File: config.mk
export PLATFORM = asap7
export DESIGN_NAME = hazard_ctrl
export DESIGN_NICKNAME = d
export VERILOG_FILES = /design/src/rtl/pipe_ctrl_pkg.sv /design/src/rtl/hazard_detect.sv /design/src/rtl/hazard_ctrl.sv
export SDC_FILE = /design/constraint.sdc
export NUM_CORES = 1
export LEC_CHECK = 0
export BUFFER_PORTS_ARGS = -buffer_cell BUFx4_ASAP7_75t_R
export CAP_MARGIN = 20
export CORE_MARGIN = 1
export CORE_UTILIZATION = 45
export CORNER = BC
export CTS_CLUSTER_SIZE = 16
export DETAILED_ROUTE_END_ITERATION = 12
export GPL_TIMING_DRIVEN = 0
export PLACE_DENSITY = 0.68
export SLEW_MARGIN = 20
export SYNTH_ARGS = -nofsm -noshare
export SYNTH_HDL_FRONTEND = slang
export SYNTH_HIERARCHICAL = 1
export SYNTH_MINIMUM_KEEP_SIZE = 0
export SYNTH_SLANG_ARGS = --single-unit
File: constraint.sdc
# times in ps, capacitances in fF
create_clock -name clk -period 570 [get_ports clk]
set_clock_uncertainty 20 [all_clocks]
set_input_delay 28.5 -clock clk [delete_from_list [all_inputs] [get_ports clk]]
set_output_delay 28.5 -clock clk [all_outputs]
set_load 10 [all_outputs]
File: src/rtl/pipe_ctrl_pkg.sv
// Shared definitions for the pipeline sequencer: FSM encoding, register
// address width and the canned control-word patterns driven to the banks.
package pipe_ctrl_pkg;

  localparam int REG_ADDR_W = 5;

  typedef enum logic [1:0] {
    ST_RUN      = 2'd0,
    ST_EX_WAIT  = 2'd1,
    ST_MEM_WAIT = 2'd2,
    ST_HALT     = 2'd3
  } state_e;

  typedef struct packed {
    logic pc_en;
    logic pc_sel_branch;
    logic ifid_en;
    logic idex_en;
    logic exmem_en;
    logic memwb_en;
    logic ifid_flush;
    logic idex_flush;
    logic exmem_flush;
    logic memwb_flush;
    logic ex_start;
  } ctrl_t;

  // Field order: pc_en sel | ifid idex exmem memwb enables | same flushes | ex_start
  localparam ctrl_t CTRL_OFF    = ctrl_t'(11'b00_0000_0000_0);
  localparam ctrl_t CTRL_RUN    = ctrl_t'(11'b10_1111_0000_0);
  localparam ctrl_t CTRL_BRANCH = ctrl_t'(11'b11_1111_1110_0);
  localparam ctrl_t CTRL_MULTI  = ctrl_t'(11'b00_0011_0010_1);
  localparam ctrl_t CTRL_EX_FRZ = ctrl_t'(11'b00_0011_0010_0);
  localparam ctrl_t CTRL_MEM    = ctrl_t'(11'b00_0001_0001_0);
  localparam ctrl_t CTRL_LOAD   = ctrl_t'(11'b00_0111_0100_0);

endpackage

File: src/rtl/hazard_detect.sv
// Load-use hazard compare between the ID instruction's sources and the
// destination of a load currently in EX. Purely combinational.
module hazard_detect
  import pipe_ctrl_pkg::*;
(
  input  logic [REG_ADDR_W-1:0] id_rs1,
  input  logic [REG_ADDR_W-1:0] id_rs2,
  input  logic                  id_uses_rs1,
  input  logic                  id_uses_rs2,
  input  logic [REG_ADDR_W-1:0] ex_rd,
  input  logic                  ex_mem_read,
  output logic                  load_use
);

  logic rs1_hit;
  logic rs2_hit;

  always_comb begin
    rs1_hit  = id_uses_rs1 && (id_rs1 == ex_rd);
    rs2_hit  = id_uses_rs2 && (id_rs2 == ex_rd);
    // x0 is hardwired to zero, so a load targeting it never creates a hazard.
    load_use = ex_mem_read && (ex_rd != '0) && (rs1_hit || rs2_hit);
  end

endmodule

File: src/rtl/hazard_ctrl.sv
// Pipeline sequencer: drives PC and bank enables/flushes, sequences multi-cycle
// EX operations and data-memory waits, and keeps saturating stall/flush counts.
module hazard_ctrl
  import pipe_ctrl_pkg::*;
#(
  parameter int CNT_W       = 16,
  parameter int MEM_TIMEOUT = 255
) (
  input  logic                  clk,
  input  logic                  rst,
  input  logic [REG_ADDR_W-1:0] idReadDir1,
  input  logic [REG_ADDR_W-1:0] idReadDir2,
  input  logic                  idUsesRS1,
  input  logic                  idUsesRS2,
  input  logic [REG_ADDR_W-1:0] exWriteDir,
  input  logic                  exMemRead,
  input  logic                  exMulti,
  input  logic                  exDone,
  input  logic                  memBranchTaken,
  input  logic                  memAccess,
  input  logic                  dmemReady,
  output logic                  pcEn,
  output logic                  pcSelBranch,
  output logic                  ifidEn,
  output logic                  idexEn,
  output logic                  exmemEn,
  output logic                  memwbEn,
  output logic                  ifidFlush,
  output logic                  idexFlush,
  output logic                  exmemFlush,
  output logic                  memwbFlush,
  output logic                  exStart,
  output logic                  memTimeout,
  output logic [CNT_W-1:0]      stallCount,
  output logic [CNT_W-1:0]      flushCount
);

  localparam int                WAIT_W    = $clog2(MEM_TIMEOUT + 1);
  localparam logic [WAIT_W-1:0] WAIT_LAST = WAIT_W'(MEM_TIMEOUT - 1);

  state_e            state_q,     state_d;
  state_e            resume_q,    resume_d;
  state_e            eff_state;
  logic [WAIT_W-1:0] wait_cnt_q,  wait_cnt_d;
  logic [CNT_W-1:0]  stall_cnt_q, stall_cnt_d;
  logic [CNT_W-1:0]  flush_cnt_q, flush_cnt_d;
  logic              timeout_q,   timeout_d;
  logic              load_use;
  logic              mem_wait;
  logic              start_mem_wait;
  logic              flush_evt;
  ctrl_t             ctrl;

  hazard_detect u_hazard_detect (
    .id_rs1      (idReadDir1),
    .id_rs2      (idReadDir2),
    .id_uses_rs1 (idUsesRS1),
    .id_uses_rs2 (idUsesRS2),
    .ex_rd       (exWriteDir),
    .ex_mem_read (exMemRead),
    .load_use    (load_use)
  );

  // NOTE: every signal written here gets a default first, so no path can
  // leave one unassigned and infer a latch.
  always_comb begin
    state_d        = state_q;
    resume_d       = resume_q;
    wait_cnt_d     = wait_cnt_q;
    timeout_d      = timeout_q;
    ctrl           = CTRL_RUN;
    start_mem_wait = 1'b0;
    flush_evt      = 1'b0;
    mem_wait       = memAccess && !dmemReady;

    // A finished memory wait behaves, that same cycle, like the state it interrupted.
    eff_state = state_q;
    if (state_q == ST_MEM_WAIT && dmemReady) begin
      eff_state = resume_q;
    end

    case (eff_state)
      ST_RUN: begin
        state_d = ST_RUN;
        if (mem_wait) begin
          ctrl           = CTRL_MEM;
          resume_d       = ST_RUN;
          start_mem_wait = 1'b1;
        end else if (memBranchTaken) begin
          ctrl      = CTRL_BRANCH;
          flush_evt = 1'b1;
        end else if (exMulti) begin
          ctrl    = CTRL_MULTI;
          state_d = ST_EX_WAIT;
        end else if (load_use) begin
          ctrl = CTRL_LOAD;
        end
      end
      ST_EX_WAIT: begin
        if (mem_wait) begin
          // The EX unit holds its result; come back here to capture it.
          ctrl           = CTRL_MEM;
          resume_d       = ST_EX_WAIT;
          start_mem_wait = 1'b1;
        end else if (exDone) begin
          ctrl    = CTRL_RUN;
          state_d = ST_RUN;
        end else begin
          ctrl    = CTRL_EX_FRZ;
          state_d = ST_EX_WAIT;
        end
      end
      ST_MEM_WAIT: begin
        ctrl       = CTRL_MEM;
        wait_cnt_d = wait_cnt_q + 1'b1;
        if (wait_cnt_q >= WAIT_LAST) begin
          timeout_d = 1'b1;
          state_d   = ST_HALT;
        end
      end
      ST_HALT: ctrl = CTRL_OFF;
      default: ctrl = CTRL_OFF;
    endcase

    if (start_mem_wait) begin
      wait_cnt_d = WAIT_W'(1);
      if (WAIT_LAST == '0) begin
        timeout_d = 1'b1;
        state_d   = ST_HALT;
      end else begin
        state_d = ST_MEM_WAIT;
      end
    end

    if (rst) begin
      ctrl = CTRL_OFF;
    end

    stall_cnt_d = stall_cnt_q;
    if (!ctrl.pc_en && (stall_cnt_q != '1)) begin
      stall_cnt_d = stall_cnt_q + 1'b1;
    end
    flush_cnt_d = flush_cnt_q;
    if (flush_evt && (flush_cnt_q != '1)) begin
      flush_cnt_d = flush_cnt_q + 1'b1;
    end
  end

  // NOTE: state registers use non-blocking assignments so every flop samples
  // the pre-edge value of the others, independent of statement order.
  always_ff @(posedge clk) begin
    if (rst) begin
      state_q     <= ST_RUN;
      resume_q    <= ST_RUN;
      wait_cnt_q  <= '0;
      stall_cnt_q <= '0;
      flush_cnt_q <= '0;
      timeout_q   <= 1'b0;
    end else begin
      state_q     <= state_d;
      resume_q    <= resume_d;
      wait_cnt_q  <= wait_cnt_d;
      stall_cnt_q <= stall_cnt_d;
      flush_cnt_q <= flush_cnt_d;
      timeout_q   <= timeout_d;
    end
  end

  assign pcEn        = ctrl.pc_en;
  assign pcSelBranch = ctrl.pc_sel_branch;
  assign ifidEn      = ctrl.ifid_en;
  assign idexEn      = ctrl.idex_en;
  assign exmemEn     = ctrl.exmem_en;
  assign memwbEn     = ctrl.memwb_en;
  assign ifidFlush   = ctrl.ifid_flush;
  assign idexFlush   = ctrl.idex_flush;
  assign exmemFlush  = ctrl.exmem_flush;
  assign memwbFlush  = ctrl.memwb_flush;
  assign exStart     = ctrl.ex_start;
  assign memTimeout  = timeout_q;
  assign stallCount  = stall_cnt_q;
  assign flushCount  = flush_cnt_q;

endmodule

==> metrics.txt, run 1 <==
sort of element at the end of the critical path=output pin; post-DR vias/cell=6.39; number of warning messages in the yosys log=33; number of synthesized register bits=44; simple-gate area share of the yosys netlist=0.285; cell row count=33; destination of the worst hold path=stallCount[13]; Slew Limit Fails=0; routed wire length per instance=1.58 µm; clock tree from TritonCTS=built; end of the worst register-to-register path=wait_cnt_q[5]; status=finished, final reports clean; fraction of the cycle the final worst path needs=0.550; Critical Path AT=265 ps; number of endpoints failing setup at the final stage=0; Final Net Count=405; drt drc=0; Synth Area per Inst=0.123 µm²; R2R depth=9; clock insertion delay at the later pin of the skew report=41 ps; gate family responsible for the most delay along the worst path=simple AND/OR/NAND/NOR gates; main flop type after synthesis=DFFHQNx1_ASAP7_75t_R; vias=2852; synthesized netlist net count=327; top cell type by total area after synthesis=DFFHQNx1_ASAP7_75t_R; setup_tns=0 ps; cell leakage power=31.2 nW; maximum number of pins on one net before global-route repair=14; final antenna diode count=0; Buffers & Inverters on Critical Path=4; max frequency=3.19 GHz; Std-Cell Core Area=80.4 µm²; worst-path cell with the longest stage delay=OA211x2_ASAP7_75t_R; Final Util=0.581; area added between synthesis and finish=25.8%; gr ovfl total=0; async set or reset register ratio after synthesis=0; maximum vdd drop=0.00121 V; drt total wl=706 µm; sequential cell area fraction in the yosys report=0.346; kind of critical path=primary input to output pin; startpoint types=primary input; wire length of the first global-routing pass=1180 µm; maximum fanout along the worst path=8; number of antenna-violating nets in the routed design=0; max-cap viol count=0; Power Dens Cells=5010 mW/mm²; Worst Hold Path Cells=4; measured slew at the worst slew-check pin=49.2 ps; effective utilization at floorplan=0.462; most instantiated cells after synthesis=44 x DFFHQNx1_ASAP7_75t_R, 44 x INVx1_ASAP7_75t_R, 20 x AND3x1_ASAP7_75t_R; vias in the first global route=2722; cell breakdown of the critical path=BUFx4 > XNOR2x2 > AND4x1 > AND3x1 > OA211x2 > NOR2x1 > OA21x2 > OA211x2 > NOR2x1 > INVx1 > BUFx2 > BUFx4; crit path time final=314 ps; die width=11.1 µm; slack of the worst reg-to-reg path=318 ps; share of the synthesized area in the top cell type=0.346; dominant cells by area after synthesis=DFFHQNx1_ASAP7_75t_R 35%, XNOR2x2_ASAP7_75t_R 7.8%, INVx1_ASAP7_75t_R 5.2%, OA211x2_ASAP7_75t_R 5.0%, AND3x1_ASAP7_75t_R 4.7%; number of instances in the synthesized netlist=302; clock transition at the registers of the reported paths=29 ps; number of buffers added to fix hold violations after cts=4; class of the tightest hold or removal check=primary input to register; placer's final routability congestion estimate=0.541; clock tree sinks=44; final hold violation count=0; Setup Buffers After CTS=0; count of buffers from port buffering=67; number of levels in the clock H-tree=2; number of distinct library cells after synthesis=30; synthesized-area fraction occupied by xor and xnor cells=0.0864; chip height=11.1 µm; gr usage total=0.0715; total of cells resized after clock tree synthesis=0; fraction of the mapped netlist area in adder cells=0; full die area=123 µm²; fraction of final layout cells with drive strength greater than 1=0.442; root buf cell=BUFx2_ASAP7_75t_R; number of buffers inserted during clock tree synthesis=5; largest stage delay on the critical path=30 ps; detailed router's first-iteration violation count=61; required time of the critical path=522 ps; netlist area before placement=37.1 µm²; reg2reg start=state_q[0]; hold path startpoint=rst; RSZ-0062 raised after global routing=no; number of iterations in the first detailed-routing pass=3; largest family of logic cells by synthesized area=simple AND/OR/NAND/NOR gates; detailed placer's ending HPWL=565 µm; clock tree buffer depth=2; compound-cell area share of the yosys netlist=0.202; tightest slew margin relative to the limit=0.846; total I/O pin count=69
-- sequential cells by signal, summed over array words and instances, names as in the netlist --
signal      count
flushCount     16
memTimeout      1
resume_q        1
stallCount     16
state_q         2
wait_cnt_q      8
-- metal layers --
layer / wire length [µm] / up-vias / global-route usage
M3: 314 / 150 / 0.131
M6: 0 / 0 / 0
M5: 23 / 0 / 0.0201
M7: 0 / - / 0
M1: - / 1186 / -
M4: 85 / 35 / 0.0450
M2: 283 / 1481 / 0.156
-- kinds of logic (layout without fill, tap and decap cells) --
logic type | count (synthesis) | count (layout)
flip-flops | 44 | 44
AND/OR/NAND/NOR | 112 | 112
XOR/XNOR | 20 | 20
buffers and inverters | 58 | 136
AO/OA/AOI/OAI | 68 | 68
-- power by group --
group          total (W)  leakage, nW  internal, W  switching, W
clock network  0.0000529        0.315    0.0000140     0.0000389
registers       0.000121         7.23     0.000119    0.00000252
logic          0.0000597         23.6    0.0000275     0.0000322
total           0.000234         31.2     0.000160     0.0000736
-- through the flow --
step	setup slack [ps]	instance area, µm²	total power [W]	hold slack, ps	instances
after floorplan	263	37.1	0.000169	13.3	302
after global placement	257	45.9	0.000185	16.3	435
after detailed placement	257	45.9	0.000185	16.5	435
final	256	46.7	0.000234	3.92	446
after global routing	249	46.7	0.000241	2.62	446
after CTS	256	46.7	0.000235	2.68	446
-- how the worst max path moves through the flow --
stage,end,start,cells after the start,slack (ps)
6_report,pcEn,exWriteDir[4],12,256
5_1_grt,pcEn,exWriteDir[4],12,249
4_1_cts,pcEn,exWriteDir[4],12,256
3_5_place_dp,pcEn,exWriteDir[4],12,257
3_3_place_gp,pcEn,exWriteDir[3],12,257
2_1_floorplan,pcEn,exWriteDir[3],10,263
-- layout by cell type (no fill, tap or decap), types with 2 or more instances in the layout --
cell | Yosys | routed
BUFx4_ASAP7_75t_R | 0 | 67
INVx1_ASAP7_75t_R | 44 | 44
DFFHQNx1_ASAP7_75t_R | 44 | 44
AND3x1_ASAP7_75t_R | 20 | 20
BUFx2_ASAP7_75t_R | 10 | 19
XNOR2x2_ASAP7_75t_R | 18 | 18
AO21x1_ASAP7_75t_R | 17 | 17
OA211x2_ASAP7_75t_R | 16 | 16
AND2x2_ASAP7_75t_R | 16 | 16
OR3x1_ASAP7_75t_R | 15 | 15
NOR2x1_ASAP7_75t_R | 14 | 14
NAND2x1_ASAP7_75t_R | 12 | 12
OA21x2_ASAP7_75t_R | 12 | 12
AOI21x1_ASAP7_75t_R | 9 | 9
OAI21x1_ASAP7_75t_R | 9 | 9
AND4x1_ASAP7_75t_R | 8 | 8
OR4x1_ASAP7_75t_R | 6 | 6
OR2x2_ASAP7_75t_R | 5 | 5
AOI211x1_ASAP7_75t_R | 4 | 4
OR5x1_ASAP7_75t_R | 3 | 3
AND5x1_ASAP7_75t_R | 3 | 3
NOR3x1_ASAP7_75t_R | 3 | 3
BUFx3_ASAP7_75t_R | 2 | 2
OR4x2_ASAP7_75t_R | 2 | 2
OR3x2_ASAP7_75t_R | 2 | 2
AND4x2_ASAP7_75t_R | 2 | 2
XOR2x2_ASAP7_75t_R | 2 | 2
INVx3_ASAP7_75t_R | 0 | 2
-- area by class of cell --
class	instances	area [µm²]
Fill cell	454	33.7
Multi-Input combinational cell	200	21.3
Sequential cell	44	12.8
Timing Repair Buffer	71	7.13
Inverter	45	1.98
Tap cell	66	1.92
Buffer	13	1.05
Clock buffer	5	0.365
Clock inverter	2	0.146
-- tightest hold or removal path, cell delays in order --
cell                delay [ps]
BUFx2_ASAP7_75t_R           10
BUFx4_ASAP7_75t_R           18
NOR2x1_ASAP7_75t_R           7
AO21x1_ASAP7_75t_R          14
(Power assumes the default switching activity.)
==> run 2, diff against run 1 <==
clock period = 305 ps   (was 570 ps; I/O delays follow)
==> metrics.txt, run 2 (same netlist as run 1, synthesis figures left out) <==
total I/O pin count=69; kind of critical path=register to output pin; post-DR vias/cell=6.38; fraction of final layout cells with drive strength greater than 1=0.446; total length of routed M3 wires=312 µm; count of buffers from port buffering=67; cell row count=33; Setup Buffers After CTS=0; number of antenna-violating nets in the routed design=0; clock tree from TritonCTS=built; final hold violation count=0; clock transition at the registers of the reported paths=29 ps; root buf cell=BUFx2_ASAP7_75t_R; clock tree sinks=44; effective utilization at floorplan=0.462; Cell Count, Final, Fillers Out=449; measured slew at the worst slew-check pin=48.8 ps; M4 layer wire length in the routed design=88 µm; final design area excluding fillers=46.9 µm²; crit path time final=290 ps; class of the tightest hold or removal check=primary input to register; gr usage total=0.0721; commonest cells after routing, fill and taps aside=67 x BUFx4_ASAP7_75t_R, 44 x INVx1_ASAP7_75t_R, 44 x DFFHQNx1_ASAP7_75t_R; Std-Cell Core Area=80.4 µm²; drt drc=0; slack of the worst reg-to-reg path=53 ps; startpoint types=register; routed wire length per instance=1.58 µm; gr ovfl total=0; maximum fanout along the worst path=8; number of iterations in the first detailed-routing pass=3; max-cap viol count=0; tightest slew margin relative to the limit=0.848; Slew Limit Fails=0; chip height=11.1 µm; cell leakage power=31.3 nW; total of cells resized after clock tree synthesis=0; clock tree buffer depth=2; vias in the first global route=2737; maximum vdd drop=0.00222 V; vias=2865; area added between synthesis and finish=26.3%; die width=11.1 µm; fill count=455; required time of the critical path=270 ps; clock insertion delay at the later pin of the skew report=41 ps; maximum number of pins on one net before global-route repair=14; max frequency=3.45 GHz; sort of element at the end of the critical path=output pin; most frequent standard cell in the layout excluding fill and tap cells=BUFx4_ASAP7_75t_R; Critical Path AT=254 ps; placed cells=435; RSZ-0062 raised after global routing=no; Final Net Count=408; Placed Area=45.9 µm²; Power Dens Cells=9340 mW/mm²; full die area=123 µm²; final antenna diode count=0; number of levels in the clock H-tree=2; Routed M2 length=282 µm; status=finished, final reports clean; drt total wl=708 µm; detailed router's first-iteration violation count=65; detailed placer's ending HPWL=565 µm; number of buffers inserted during clock tree synthesis=5; setup_tns=0 ps; wire length of the first global-routing pass=1190 µm; fraction of the cycle the final worst path needs=0.950; number of endpoints failing setup at the final stage=0; placer's final routability congestion estimate=0.541
-- run 2: cell count changes in the layout (fill, tap and decap cells not counted), sizes merged --
| cell | before | now |
|---|---|---|
| BUF | 89 | 92 |
-- run 2: power breakdown --
part,total [W],switching [W],leakage [nW],internal [W]
combinational,0.000112,0.0000604,23.8,0.0000521
sequential,0.000227,0.00000470,7.23,0.000222
clock,0.0000990,0.0000728,0.315,0.0000262
-- run 2: path summary, 6_finish.rpt --
check | start | to | cells past startpoint
worst max-delay path | state_q[1] | pcEn | 8
worst min-delay path | dmemReady | wait_cnt_q[0] | 4
worst max register to register | state_q[0] | wait_cnt_q[5] | 9
worst min register to register | wait_cnt_q[6] | wait_cnt_q[6] | 1
-- run 2: layout make-up --
cell class | instances | area (µm²) | share of cell area
sequential | 44 | 12.8 | 0.273
multi-input combinational | 200 | 21.3 | 0.453
clock inverter | 2 | 0.146 | 0.00311
inverter | 45 | 1.98 | 0.0423
tap | 66 | 1.92 | 0.0410
buffer | 13 | 1.05 | 0.0224
timing repair buffer | 74 | 7.35 | 0.157
clock buffer | 5 | 0.365 | 0.00777
-- run 2: metrics by stage --
stage / setup WS, ps / util / hold WS (ps) / total power [W]
floorplan: 24.7 / - / 0.0836 / 0.000315
global placement: 18.3 / 0.571 / 16.3 / 0.000346
detailed placement: 18.2 / 0.571 / 16.5 / 0.000346
CTS: 15.1 / 0.584 / 0.510 / 0.000440
global route: 4.95 / 0.584 / 0.0594 / 0.000451
finish: 15.3 / 0.584 / 1.15 / 0.000438
-- run 2: critical path, stage by stage, from the launching register on --
cell,delay [ps]
DFFHQNx1_ASAP7_75t_R,38
BUFx2_ASAP7_75t_R,23
INVx1_ASAP7_75t_R,15
AND4x1_ASAP7_75t_R,30
OA211x2_ASAP7_75t_R,28
NOR2x1_ASAP7_75t_R,24
INVx1_ASAP7_75t_R,15
BUFx2_ASAP7_75t_R,15
BUFx4_ASAP7_75t_R,24
-- run 2: what timing repair did --
action	in CTS	in global routing
hold buffers	7	0
hold endpoints to repair	11	0
setup endpoints to repair	0	0
-- run 2: routing by layer --
layer / track usage / share of wire
M6: 0 / 0
M2: 0.158 / 0.40
M7: 0 / 0
M5: 0.0208 / 0.035
M3: 0.132 / 0.44
M4: 0.0437 / 0.12
